===== config.mk =====
export PLATFORM = asap7
export DESIGN_NAME = pattern_serializer
export DESIGN_NICKNAME = d
export VERILOG_FILES = /design/src/rtl/pattern_serializer.sv
export SDC_FILE = /design/constraint.sdc
export NUM_CORES = 1
export LEC_CHECK = 0
export BUFFER_PORTS_ARGS = -buffer_cell BUFx2_ASAP7_75t_R
export CORE_MARGIN = 1
export CORE_UTILIZATION = 50
export CORNER = TC
export CTS_CLUSTER_DIAMETER = 5
export CTS_CLUSTER_SIZE = 10
export DETAILED_ROUTE_END_ITERATION = 12
export GPL_TIMING_DRIVEN = 1
export PLACE_DENSITY = 0.7
export SLEW_MARGIN = 20
export SYNTH_ARGS = -nofsm -noshare
export SYNTH_HDL_FRONTEND = slang
export SYNTH_SLANG_ARGS = --single-unit

===== constraint.sdc =====
# times in ps, capacitances in fF
create_clock -name clk_i -period 390 [get_ports clk_i]
set_clock_uncertainty 5 [all_clocks]
set_input_delay 58.5 -clock clk_i [delete_from_list [all_inputs] [get_ports clk_i]]
set_output_delay 58.5 -clock clk_i [all_outputs]
set_load 2 [all_outputs]

===== src/rtl/pattern_serializer.sv =====
// Parallel-to-serial feeder for the 0110 pattern detector: takes WIDTH-bit words over
// valid/ready and shifts them out one bit per clock, with a one-word hold buffer for gapless words.
module pattern_serializer #(
    parameter int unsigned WIDTH     = 8,
    parameter bit          MSB_FIRST = 1'b1,
    parameter bit          IDLE_BIT  = 1'b1
) (
    input  logic             clk_i,
    input  logic             reset_i,
    input  logic [WIDTH-1:0] din_i,
    input  logic             din_valid_i,
    output logic             din_ready_o,
    output logic             ser_out_o,
    output logic             ser_valid_o,
    output logic             word_done_o,
    output logic             busy_o
);

    localparam int unsigned    CntW    = (WIDTH > 1) ? $clog2(WIDTH) : 1;
    localparam logic [CntW-1:0] CntLast = CntW'(WIDTH - 1);

    typedef enum logic [0:0] {StIdle, StShift} state_e;

    state_e           state_q, state_d;
    logic [WIDTH-1:0] sh_q, sh_d;
    logic [WIDTH-1:0] hold_q, hold_d;
    logic             hold_full_q, hold_full_d;
    logic [CntW-1:0]  cnt_q, cnt_d;
    logic             ser_out_q, ser_out_d;
    logic             ser_valid_q, ser_valid_d;
    logic             word_done_q, word_done_d;
    logic             accept;

    function automatic logic head_bit(input logic [WIDTH-1:0] w);
        return MSB_FIRST ? w[WIDTH-1] : w[0];
    endfunction

    function automatic logic [WIDTH-1:0] shift_word(input logic [WIDTH-1:0] w);
        return MSB_FIRST ? {w[WIDTH-2:0], 1'b0} : {1'b0, w[WIDTH-1:1]};
    endfunction

    assign din_ready_o = !hold_full_q && !reset_i;
    assign accept      = din_valid_i && din_ready_o;

    always_comb begin
        state_d     = state_q;
        sh_d        = sh_q;
        hold_d      = hold_q;
        hold_full_d = hold_full_q;
        cnt_d       = cnt_q;

        unique case (state_q)
            StIdle: begin
                if (accept) begin
                    sh_d    = din_i;
                    cnt_d   = '0;
                    state_d = StShift;
                end
            end
            StShift: begin
                if (cnt_q == CntLast) begin
                    // Reload on the last-bit edge so the next word follows without a gap.
                    if (hold_full_q) begin
                        sh_d        = hold_q;
                        hold_full_d = 1'b0;
                        cnt_d       = '0;
                    end else if (accept) begin
                        sh_d  = din_i;
                        cnt_d = '0;
                    end else begin
                        state_d = StIdle;
                    end
                end else begin
                    sh_d  = shift_word(sh_q);
                    cnt_d = cnt_q + 1'b1;
                    if (accept) begin
                        hold_d      = din_i;
                        hold_full_d = 1'b1;
                    end
                end
            end
            default: state_d = StIdle;
        endcase

        // Outputs are registered from the next state so they line up with the bit being shown.
        ser_valid_d = (state_d == StShift);
        ser_out_d   = ser_valid_d ? head_bit(sh_d) : IDLE_BIT;
        word_done_d = ser_valid_d && (cnt_d == CntLast);
    end

    always_ff @(posedge clk_i) begin
        if (reset_i) begin
            state_q     <= StIdle;
            sh_q        <= '0;
            hold_q      <= '0;
            hold_full_q <= 1'b0;
            cnt_q       <= '0;
            ser_out_q   <= IDLE_BIT;
            ser_valid_q <= 1'b0;
            word_done_q <= 1'b0;
        end else begin
            state_q     <= state_d;
            sh_q        <= sh_d;
            hold_q      <= hold_d;
            hold_full_q <= hold_full_d;
            cnt_q       <= cnt_d;
            ser_out_q   <= ser_out_d;
            ser_valid_q <= ser_valid_d;
            word_done_q <= word_done_d;
        end
    end

    assign ser_out_o   = ser_out_q;
    assign ser_valid_o = ser_valid_q;
    assign word_done_o = word_done_q;
    assign busy_o      = (state_q == StShift) || hold_full_q;

endmodule


### After elaboration in Yosys (flattened, before gate mapping)

Index checks and enable logic that the tools add are counted.

| operators by class | value |
|---|---|
| bitwise operators | 3 |
| mux-type cells | 14 |
| reductions and logical operators | 10 |
| $add $sub $neg | 1 |
| eq/ne operators | 2 |

Operators with widths:

| kind | count |
|---|---|
| two-way mux 8 bit | 3 |
| case mux 8 bit (2 select lines) | 1 |
| two-way mux 3 bit | 3 |
| == test 3 bit, second input constant | 2 |
| case mux 3 bit (2 select lines) | 1 |
| two-way mux 1 bit | 5 |
| adder 3 x 1 -> 3 bit, second input constant | 1 |
| logical AND 1 bit | 3 |
| NOT 1 bit | 3 |
| AND reduction 3 bit | 1 |
| zero test 1 bit | 2 |
| case mux 1 bit (2 select lines) | 1 |
| AND reduction 2 bit | 1 |
| nonzero test 2 bit | 1 |
| OR reduction 2 bit | 1 |
| logical OR 1 bit | 1 |

| word-level totals | value |
|---|---|
| output and inout bits | 5 |
| input bits | 11 |
| register bits after elaboration | 23 |

### Depth between registers and ports, before layout

Gate-level depths: netlist (run 1).

| depth | value |
|---|---|
| depth in word-level cells | 9 |
| mapped depth | 7 |
| gate-level depth less buffers | 4 |

### Worst setup path after synthesis (run 1)

Ideal clock, no wire load.

| timing | value |
|---|---|
| kind | reg2reg |
| start point | register cnt_q[1] |
| end point | register hold_q[1] |
| setup slack | 143.1 ps |
| setup time | 20.1 ps |
| path buffers | 2 |
| data arrival time | 221.7 ps |
| cell stages (with the launch flop) | 7 |
| path through | DFFHQNx1 NOR3x2 OR4x1 BUFx6f BUFx12f NAND2x1 OA211x2 |

| between the ends | value |
|---|---|
| word-level cells in the longest chain between the ends | 3 |

RTL lines:

| element | RTL line | source |
|---|---|---|
| start, declared | 28 | `logic [CntW-1:0] cnt_q, cnt_d;` |
| start signal, assigned | 106 | `cnt_q <= cnt_d;` |
| == test 3 bit | 61 | `if (cnt_q == CntLast) begin` |
| NOT 1 bit (no source line) | - |  |
| AND reduction 3 bit (no source line) | - |  |
| end signal, assigned | 104 | `hold_q <= hold_d;` |
| end, declared | 26 | `logic [WIDTH-1:0] hold_q, hold_d;` |

No other way between the ends.
A chain may end at the register's enable or synchronous reset.

### Worst setup path after layout (run 1)

| timing | value |
|---|---|
| start point | register hold_full_q |
| end point | output port din_ready_o |

| between the ends | value |
|---|---|
| word-level cells in the longest chain between the ends | 2 |

RTL lines:

| element | RTL line | source |
|---|---|---|
| start, declared | 27 | `logic hold_full_q, hold_full_d;` |
| start signal, assigned | 105 | `hold_full_q <= hold_full_d;` |
| zero test 1 bit | 42 | `assign din_ready_o = !hold_full_q && !reset_i;` |
| logical AND 1 bit | 42 |  |
| end, declared | 12 | `output logic din_ready_o,` |

No other way between the ends.

==> results of run 1 <==
==> layout make-up <==
| type | count | area (sq um) | area share, % |
|---|---|---|---|
| clock inverters | 1 | 0.07290 | 0.3613 |
| clock buffers | 3 | 0.2187 | 1.084 |
| repair buffers | 17 | 1.268 | 6.286 |
| inverters | 13 | 0.5686 | 2.818 |
| well taps | 44 | 1.283 | 6.358 |
| flip-flops and latches | 22 | 6.415 | 31.79 |
| multi-input cells | 100 | 10.35 | 51.30 |
==> through the flow <==
stage	power [mW]	area (sq um)	setup WS, ps
2_1_floorplan	0.1003	18.71	143.1
3_3_place_gp	0.1040	19.89	89.50
3_5_place_dp	0.1043	19.89	88.59
4_1_cts	0.1324	20.18	85.01
5_1_grt	0.1356	20.18	75.14
6_report	0.1323	20.18	83.30
==> metal layers <==
metal | up-vias | GRT usage [%]
M3 | 87 | 11.82
M7 | - | 0
M4 | 13 | 2.060
M1 | 547 | -
M6 | 0 | 0
M5 | 0 | 2.228
M2 | 739 | 16.84
==> cell usage in the layout, fill, tap and decap left out, drive strengths merged <==
cell type  count
AO21           9
AOI21          2
OR3            2
NAND2         17
NOR2           8
OAI21          2
AND3           6
DFFHQN        22
OR2            1
OA21           7
OA211         17
AOI211         1
AND4           5
XOR2           1
AO22           1
OR5            1
AND2           5
OR4            7
BUF           20
AO32           6
INV           14
AND5           1
NOR3           1
==> power by group <==
| part | internal (mW) | leakage, nW | total, mW | switching, mW |
|---|---|---|---|---|
| Sequential | 0.0708 | 4.88 | 0.0748 | 0.00396 |
| Clock | 0.00909 | 0.281 | 0.0309 | 0.0218 |
| Combinational | 0.0133 | 11.1 | 0.0267 | 0.0133 |
| Total | 0.0932 | 16.3 | 0.132 | 0.0391 |
==> kinds of logic (layout without fill, tap and decap cells) <==
logic type	Yosys count	after routing	synth area share, %
AND/OR/NAND/NOR	54	54	27.98
AO/OA/AOI/OAI	45	45	26.50
buffers and inverters	26	34	10.37
flip-flops	22	22	34.29
XOR/XNOR	1	1	0.8574
==> flip-flops by register name, summed over array words and instances (netlist names) <==
register / count
ser_out_o: 1
ser_valid_o: 1
sh_q: 7
word_done_o: 1
cnt_q: 3
hold_full_q: 1
hold_q: 8
==> worst paths after layout <==
kind | end | slack (ps) | cells after the start
min | ser_out_o | 21 | 3
min reg2reg | sh_q[3] | 68 | 2
max | din_ready_o | 83 | 3
max reg2reg | hold_q[6] | 100 | 4
==> worst max-delay path, cell delays in order, from the launching register on <==
cell and delay, ps:
DFFHQNx1 85, BUFx3 51, AND2x2 33, BUFx2 21
==> flow_metrics.py, run 1 <==
metrics = {
    "timing": {
        "slew_headroom_pct": 59.77,
        "post-route-min-period_ps": 306.7,
        "fin_tns_setup_ps": 0,
        "hold_viol_final": 0,
        "grt_setup_unrepaired": "false",
        "fin_crit_sh_pct": 78.64,
        "whs_ps": 20.76,
        "fmaxAchievable_mhz": 3261,
        "setup_violations": 0,
        "worst_slew_pin_slew_ps": 128.7,
        "slew_violations": 0,
    },
    "pwr": {
        "p_leak_nw": 16.30,
        "power_density_nw_per_um2": 6559,
        "ir_drop_uv": 1824,
    },
    "cells_and_area": {
        "antenna_cells": 0,
        "post-route-util_pct": 56.17,
        "final_cells": 200,
        "fillers": 192,
        "drive_gt1_share_pct": 35.26,
        "areaGrowthSynthToFinish_pct": 7.873,
        "fin_nets": 168,
    },
    "cts": {
        "clk_pin_slew_worst_paths_ps": 41,
        "htreeDepth": 1,
        "numClockSinks": 22,
        "cts_setup_buffers": 0,
        "cts_root_buf": "BUFx2",
        "cts_resized": 0,
        "clock_path_buffers": 2,
        "cts_tree": "built",
        "clk_latency_ps": 50,
        "holdBufCountCts": 0,
        "cts_buffers": 3,
    },
    "run": {
        "cap_violations": 0,
    },
    "placement": {
        "numPortBuffers": 15,
        "place_congestion": 0.4974,
        "dp_hpwl_um": 247.6,
        "dp_cells": 196,
    },
    "drt": {
        "vias": 1386,
        "drt_first_iter_violations": 70,
        "wl_m3_um": 160,
        "drt_wl_total_um": 347,
        "m4_length_um": 33,
        "drcViolationCount": 0,
        "highest_layer": "M5",
        "drtPass1Iterations": 3,
        "wl_per_cell_um": 1.735,
        "drt-m2-wl_um": 144,
        "via_per_inst": 6.930,
        "ant_nets": 0,
    },
    "grt": {
        "grt_pass1_vias": 1271,
        "grt_pass1_wl_um": 577,
        "gr-total-overflow": 0,
        "grt_max_degree": 24,
        "grtUsageTotal_pct": 6.700,
    },
    "setup_path": {
        "critPathArrivalTime_ps": 243,
        "startpoint": "hold_full_q",
        "end_kind": "primary output",
        "crit_type": "reg2out",
        "crit_path_start_kind": "flop",
        "critPathRequiredTime_ps": 327,
        "worstPathMaxFanout": 23,
        "rr_startpoint": "hold_full_q",
    },
    "status": {
        "status": "finished, final reports clean",
    },
    "floorplanning": {
        "dieArea_sq_um": 65.87,
        "die_h_um": 8.116,
        "design.core.area_sq_um": 35.93,
        "start_util_pct": 52.07,
        "io_pins": 16,
        "rows": 22,
        "die-width_um": 8.116,
    },
    "min_path": {
        "min-delay-start": "din_i[7]",
        "worst_hold_path_type": "in2reg",
    },
    "logic_synthesis": {
        "synth_area_sq_um": 18.71,
        "synthesis.nets": 159,
        "syn_area_per_cell_sq_um": 0.1264,
        "yosysUniqueCellTypes": 28,
        "synth_top_area_share_pct": 34.29,
        "netlist_top_cells_count": "DFFHQNx1 (22), OA211x2 (17), NAND2x1 (16)",
        "ys_ff_latch": 22,
        "synth_area_leaders": "DFFHQNx1 (34%), OA211x2 (11%), NAND2x1 (7.5%)",
        "async_flop_share_pct": 0,
        "yosysMostFrequentCell": "DFFHQNx1",
        "yosysSeqAreaShare_pct": 34.29,
        "yosysWarnings": 1,
        "yosysTopAreaCell": "DFFHQNx1",
        "ys.flop_type": "DFFHQNx1",
        "syn_inst": 148,
    },
}
Note: power is estimated with default switching activity, not from simulation.
==> inputs of run 2 (changes only) <==
--- a/config.mk
+++ b/config.mk
@@ -5,6 +5,7 @@
 export SDC_FILE = /design/constraint.sdc
 export NUM_CORES = 1
 export LEC_CHECK = 0
+export ABC_AREA = 1
 export BUFFER_PORTS_ARGS = -buffer_cell BUFx2_ASAP7_75t_R
 export CORE_MARGIN = 1
 export CORE_UTILIZATION = 50
@@ -13,7 +14,7 @@
 export CTS_CLUSTER_SIZE = 10
 export DETAILED_ROUTE_END_ITERATION = 12
 export GPL_TIMING_DRIVEN = 1
-export PLACE_DENSITY = 0.7
+export PLACE_DENSITY = 0.72
 export SLEW_MARGIN = 20
 export SYNTH_ARGS = -nofsm -noshare
 export SYNTH_HDL_FRONTEND = slang
==> constraint.sdc (replaced) <==
# times in ps, capacitances in fF
create_clock -name clk_i -period 270 [get_ports clk_i]
set_clock_uncertainty 5 [all_clocks]
set_input_delay 40.5 -clock clk_i [delete_from_list [all_inputs] [get_ports clk_i]]
set_output_delay 40.5 -clock clk_i [all_outputs]
set_load 2 [all_outputs]
==> run 2 against run 1 <==
Effect of this change:
- design area rose by 24%
- worst hold slack got worse by 3.1 ps
- critical path type unchanged
- highest routed layer unchanged
- routed wire length rose by 3.7%
- largest cell class unchanged
- final cell count rose by 24%
- register-to-register slack got worse by 78 ps
==> flow_metrics.py, run 2 <==
metrics = {
    "drt": {
        "drtPass1Iterations": 2,
        "via_per_inst": 5.960,
        "drcViolationCount": 0,
        "wl_per_cell_um": 1.457,
        "vias": 1472,
        "ant_nets": 0,
        "drt_wl_total_um": 360,
        "drt_first_iter_violations": 17,
    },
    "cts": {
        "holdBufCountCts": 0,
        "clk_latency_ps": 50,
        "numClockSinks": 23,
        "cts_root_buf": "BUFx2",
        "clock_path_buffers": 2,
        "htreeDepth": 1,
        "cts_tree": "built",
        "clk_pin_slew_worst_paths_ps": 41,
        "cts_buffers": 3,
    },
    "logic_synthesis": {
        "syn_inst": 180,
        "yosysSeqAreaShare_pct": 29.70,
        "syn_area_per_cell_sq_um": 0.1255,
        "ys.flop_type": "DFFHQNx1",
        "netlist_top_cells_count": "AOI21x1 (32), DFFHQNx1 (23), INVx1 (23)",
        "yosysTopAreaCell": "DFFHQNx1",
        "synth_area_leaders": "DFFHQNx1 (30%), AOI21x1 (17%), OAI21x1 (9.3%)",
        "yosysUniqueCellTypes": 25,
        "yosysMostFrequentCell": "AOI21x1",
        "ys_ff_latch": 23,
        "async_flop_share_pct": 0,
        "synth_top_area_share_pct": 29.70,
        "yosysWarnings": 1,
        "synth_area_sq_um": 22.58,
        "synthesis.nets": 191,
    },
    "timing": {
        "post-route-min-period_ps": 260.5,
        "worst_slew_pin_slew_ps": 62.27,
        "fin_crit_sh_pct": 96.47,
        "fmaxAchievable_mhz": 3839,
        "slew_headroom_pct": 80.54,
        "setup_ws_ps": 9.519,
        "grt_setup_unrepaired": "false",
        "slew_violations": 0,
        "hold_viol_final": 0,
        "fin_tns_setup_ps": 0,
        "setup_violations": 0,
    },
    "cells_and_area": {
        "layout_commonest_cell": "AOI21x1",
        "final_cell_mix": "AOI21x1 (32), INVx1 (23), DFFHQNx1 (22)",
        "drive_gt1_share_pct": 27.64,
        "antenna_cells": 0,
        "fin_nets": 211,
        "reg_top3": "hold_q x8, sh_q x8, cnt_q x3",
        "areaGrowthSynthToFinish_pct": 11.23,
    },
    "placement": {
        "place_congestion": 0.4849,
        "pre_cts_slack_ps": 26.09,
        "numPortBuffers": 15,
        "dp_hpwl_um": 290.8,
    },
    "setup_path": {
        "path_cells": "INVx4, NOR2x2, BUFx3",
        "worstPathMaxFanout": 9,
        "critPathArrivalTime_ps": 215,
        "path_depth": 3,
        "end_kind": "primary output",
        "path_delay_family": "flip-flops",
        "cp_slowest_cell": "DFFHQNx2",
        "rr_startpoint": "hold_full_q",
        "cpPeakStageDelay_ps": 79,
        "critPathRequiredTime_ps": 225,
        "critPathBufInv": 2,
        "crit_path_start_kind": "flop",
        "r2r_setup_slack_ps": 22,
        "startpoint": "hold_full_q",
        "crit_end": "din_ready_o",
        "r2r_end": "sh_q[1]",
        "crit_type": "reg2out",
        "r2r_cells": 7,
    },
    "grt": {
        "gr-total-overflow": 0,
        "grtUsageTotal_pct": 6.219,
        "grt_pass1_wl_um": 608,
        "grt_max_degree": 19,
        "grt_pass1_vias": 1371,
    },
    "floorplanning": {
        "design.core.area_sq_um": 43.04,
        "io_pins": 16,
        "start_util_pct": 52.47,
        "die_h_um": 8.720,
        "die-width_um": 8.720,
        "dieArea_sq_um": 76.04,
        "rows": 24,
    },
    "pwr": {
        "ir_drop_uv": 2091,
        "clkPwrFrac_pct": 21.6,
        "p_leak_nw": 20.80,
        "power_density_nw_per_um2": 8598,
        "seq_power_share_pct": 50.9,
        "combPwrFrac_pct": 27.5,
        "p_sw_uw": 71.80,
        "p_int_uw": 144.2,
        "switching_share_pct": 33.24,
    },
    "run": {
        "cap_violations": 0,
    },
    "min_path": {
        "worst_hold_path_type": "in2reg",
    },
    "status": {
        "status": "finished, final reports clean",
    },
}
-- run 2: cell count changes after synthesis, sizes merged, moves of 6 or more --
cell,before,now
AO21,9,15
AO32,6,0
AOI21,2,32
NOR2,8,21
OR4,7,1
OR3,2,8
OAI21,2,18
INV,13,28
OA211,17,0
-- run 2: final cells by class --
| class | count | area, sq um |
|---|---|---|
| clock buffers | 4 | 0.2916 |
| fillers | 240 | 17.92 |
| inverters | 28 | 1.429 |
| multi-input cells | 119 | 13.09 |
| flip-flops and latches | 23 | 6.721 |
| well taps | 48 | 1.400 |
| repair buffers | 25 | 2.187 |
-- run 2: through the flow --
step / cell area, sq um / total power, mW / cells / utilization, % / hold slack, ps
2_1_floorplan: 22.58 / 0.1656 / 180 / - / 51.39
3_3_place_gp: 24.58 / 0.1726 / 241 / 57.11 / 61.27
3_5_place_dp: 24.58 / 0.1737 / 241 / 57.11 / 63.08
4_1_cts: 25.06 / 0.2167 / 247 / 58.23 / 17.72
5_1_grt: 25.12 / 0.2226 / 247 / 58.37 / 17.00
6_report: 25.12 / 0.2160 / 247 / 58.37 / 17.66
-- run 2: how the worst min path moves through the flow --
stage	startpoint	end	slack, ps	cells after the start
2_1_floorplan	reset_i	hold_q[7]	51	2
3_3_place_gp	hold_q[0]	hold_q[0]	61	2
3_5_place_dp	hold_q[0]	hold_q[0]	63	2
4_1_cts	din_i[0]	hold_q[0]	18	4
5_1_grt	din_i[7]	hold_q[7]	17	4
6_report	din_i[7]	hold_q[7]	18	4
-- run 2: logic make-up (layout without fill, tap and decap cells) --
kind of cell	after synthesis	in the layout	synth area share, %
buffers and inverters	38	57	12.33
flip-flops	23	23	29.70
AND/OR/NAND/NOR	52	52	25.44
AO/OA/AOI/OAI	67	67	32.54
-- run 2: timing repair --
action                     4_1_cts  5_1_grt
setup endpoints to repair        2        2
setup buffers                    2        0
resized for setup                1        3
hold endpoints to repair         0        0
-- run 2: power groups by stage --
stage	Combinational (mW)	Sequential [mW]	Clock [mW]
3_3_place_gp	0.0581	0.114	0
6_report	0.0595	0.110	0.0466
2_1_floorplan	0.0514	0.114	0
5_1_grt	0.0628	0.110	0.0497
3_5_place_dp	0.0591	0.115	0
4_1_cts	0.0596	0.110	0.0472
-- run 2: layer usage --
metal	wire length (um)	vias to the layer above	GRT usage [%]
M6	0	0	0
M1	-	618	-
M4	22	11	1.394
M5	11	0	2.076
M7	0	-	0
M3	170	65	11.61
M2	156	778	15.14
-- run 2: worst register-to-register path: cells and delay by family, from the launching register on --
family,cells,stage delay [ps]
flops,1,79
buf+inv,2,65
simple gates,3,61
compound gates,2,27
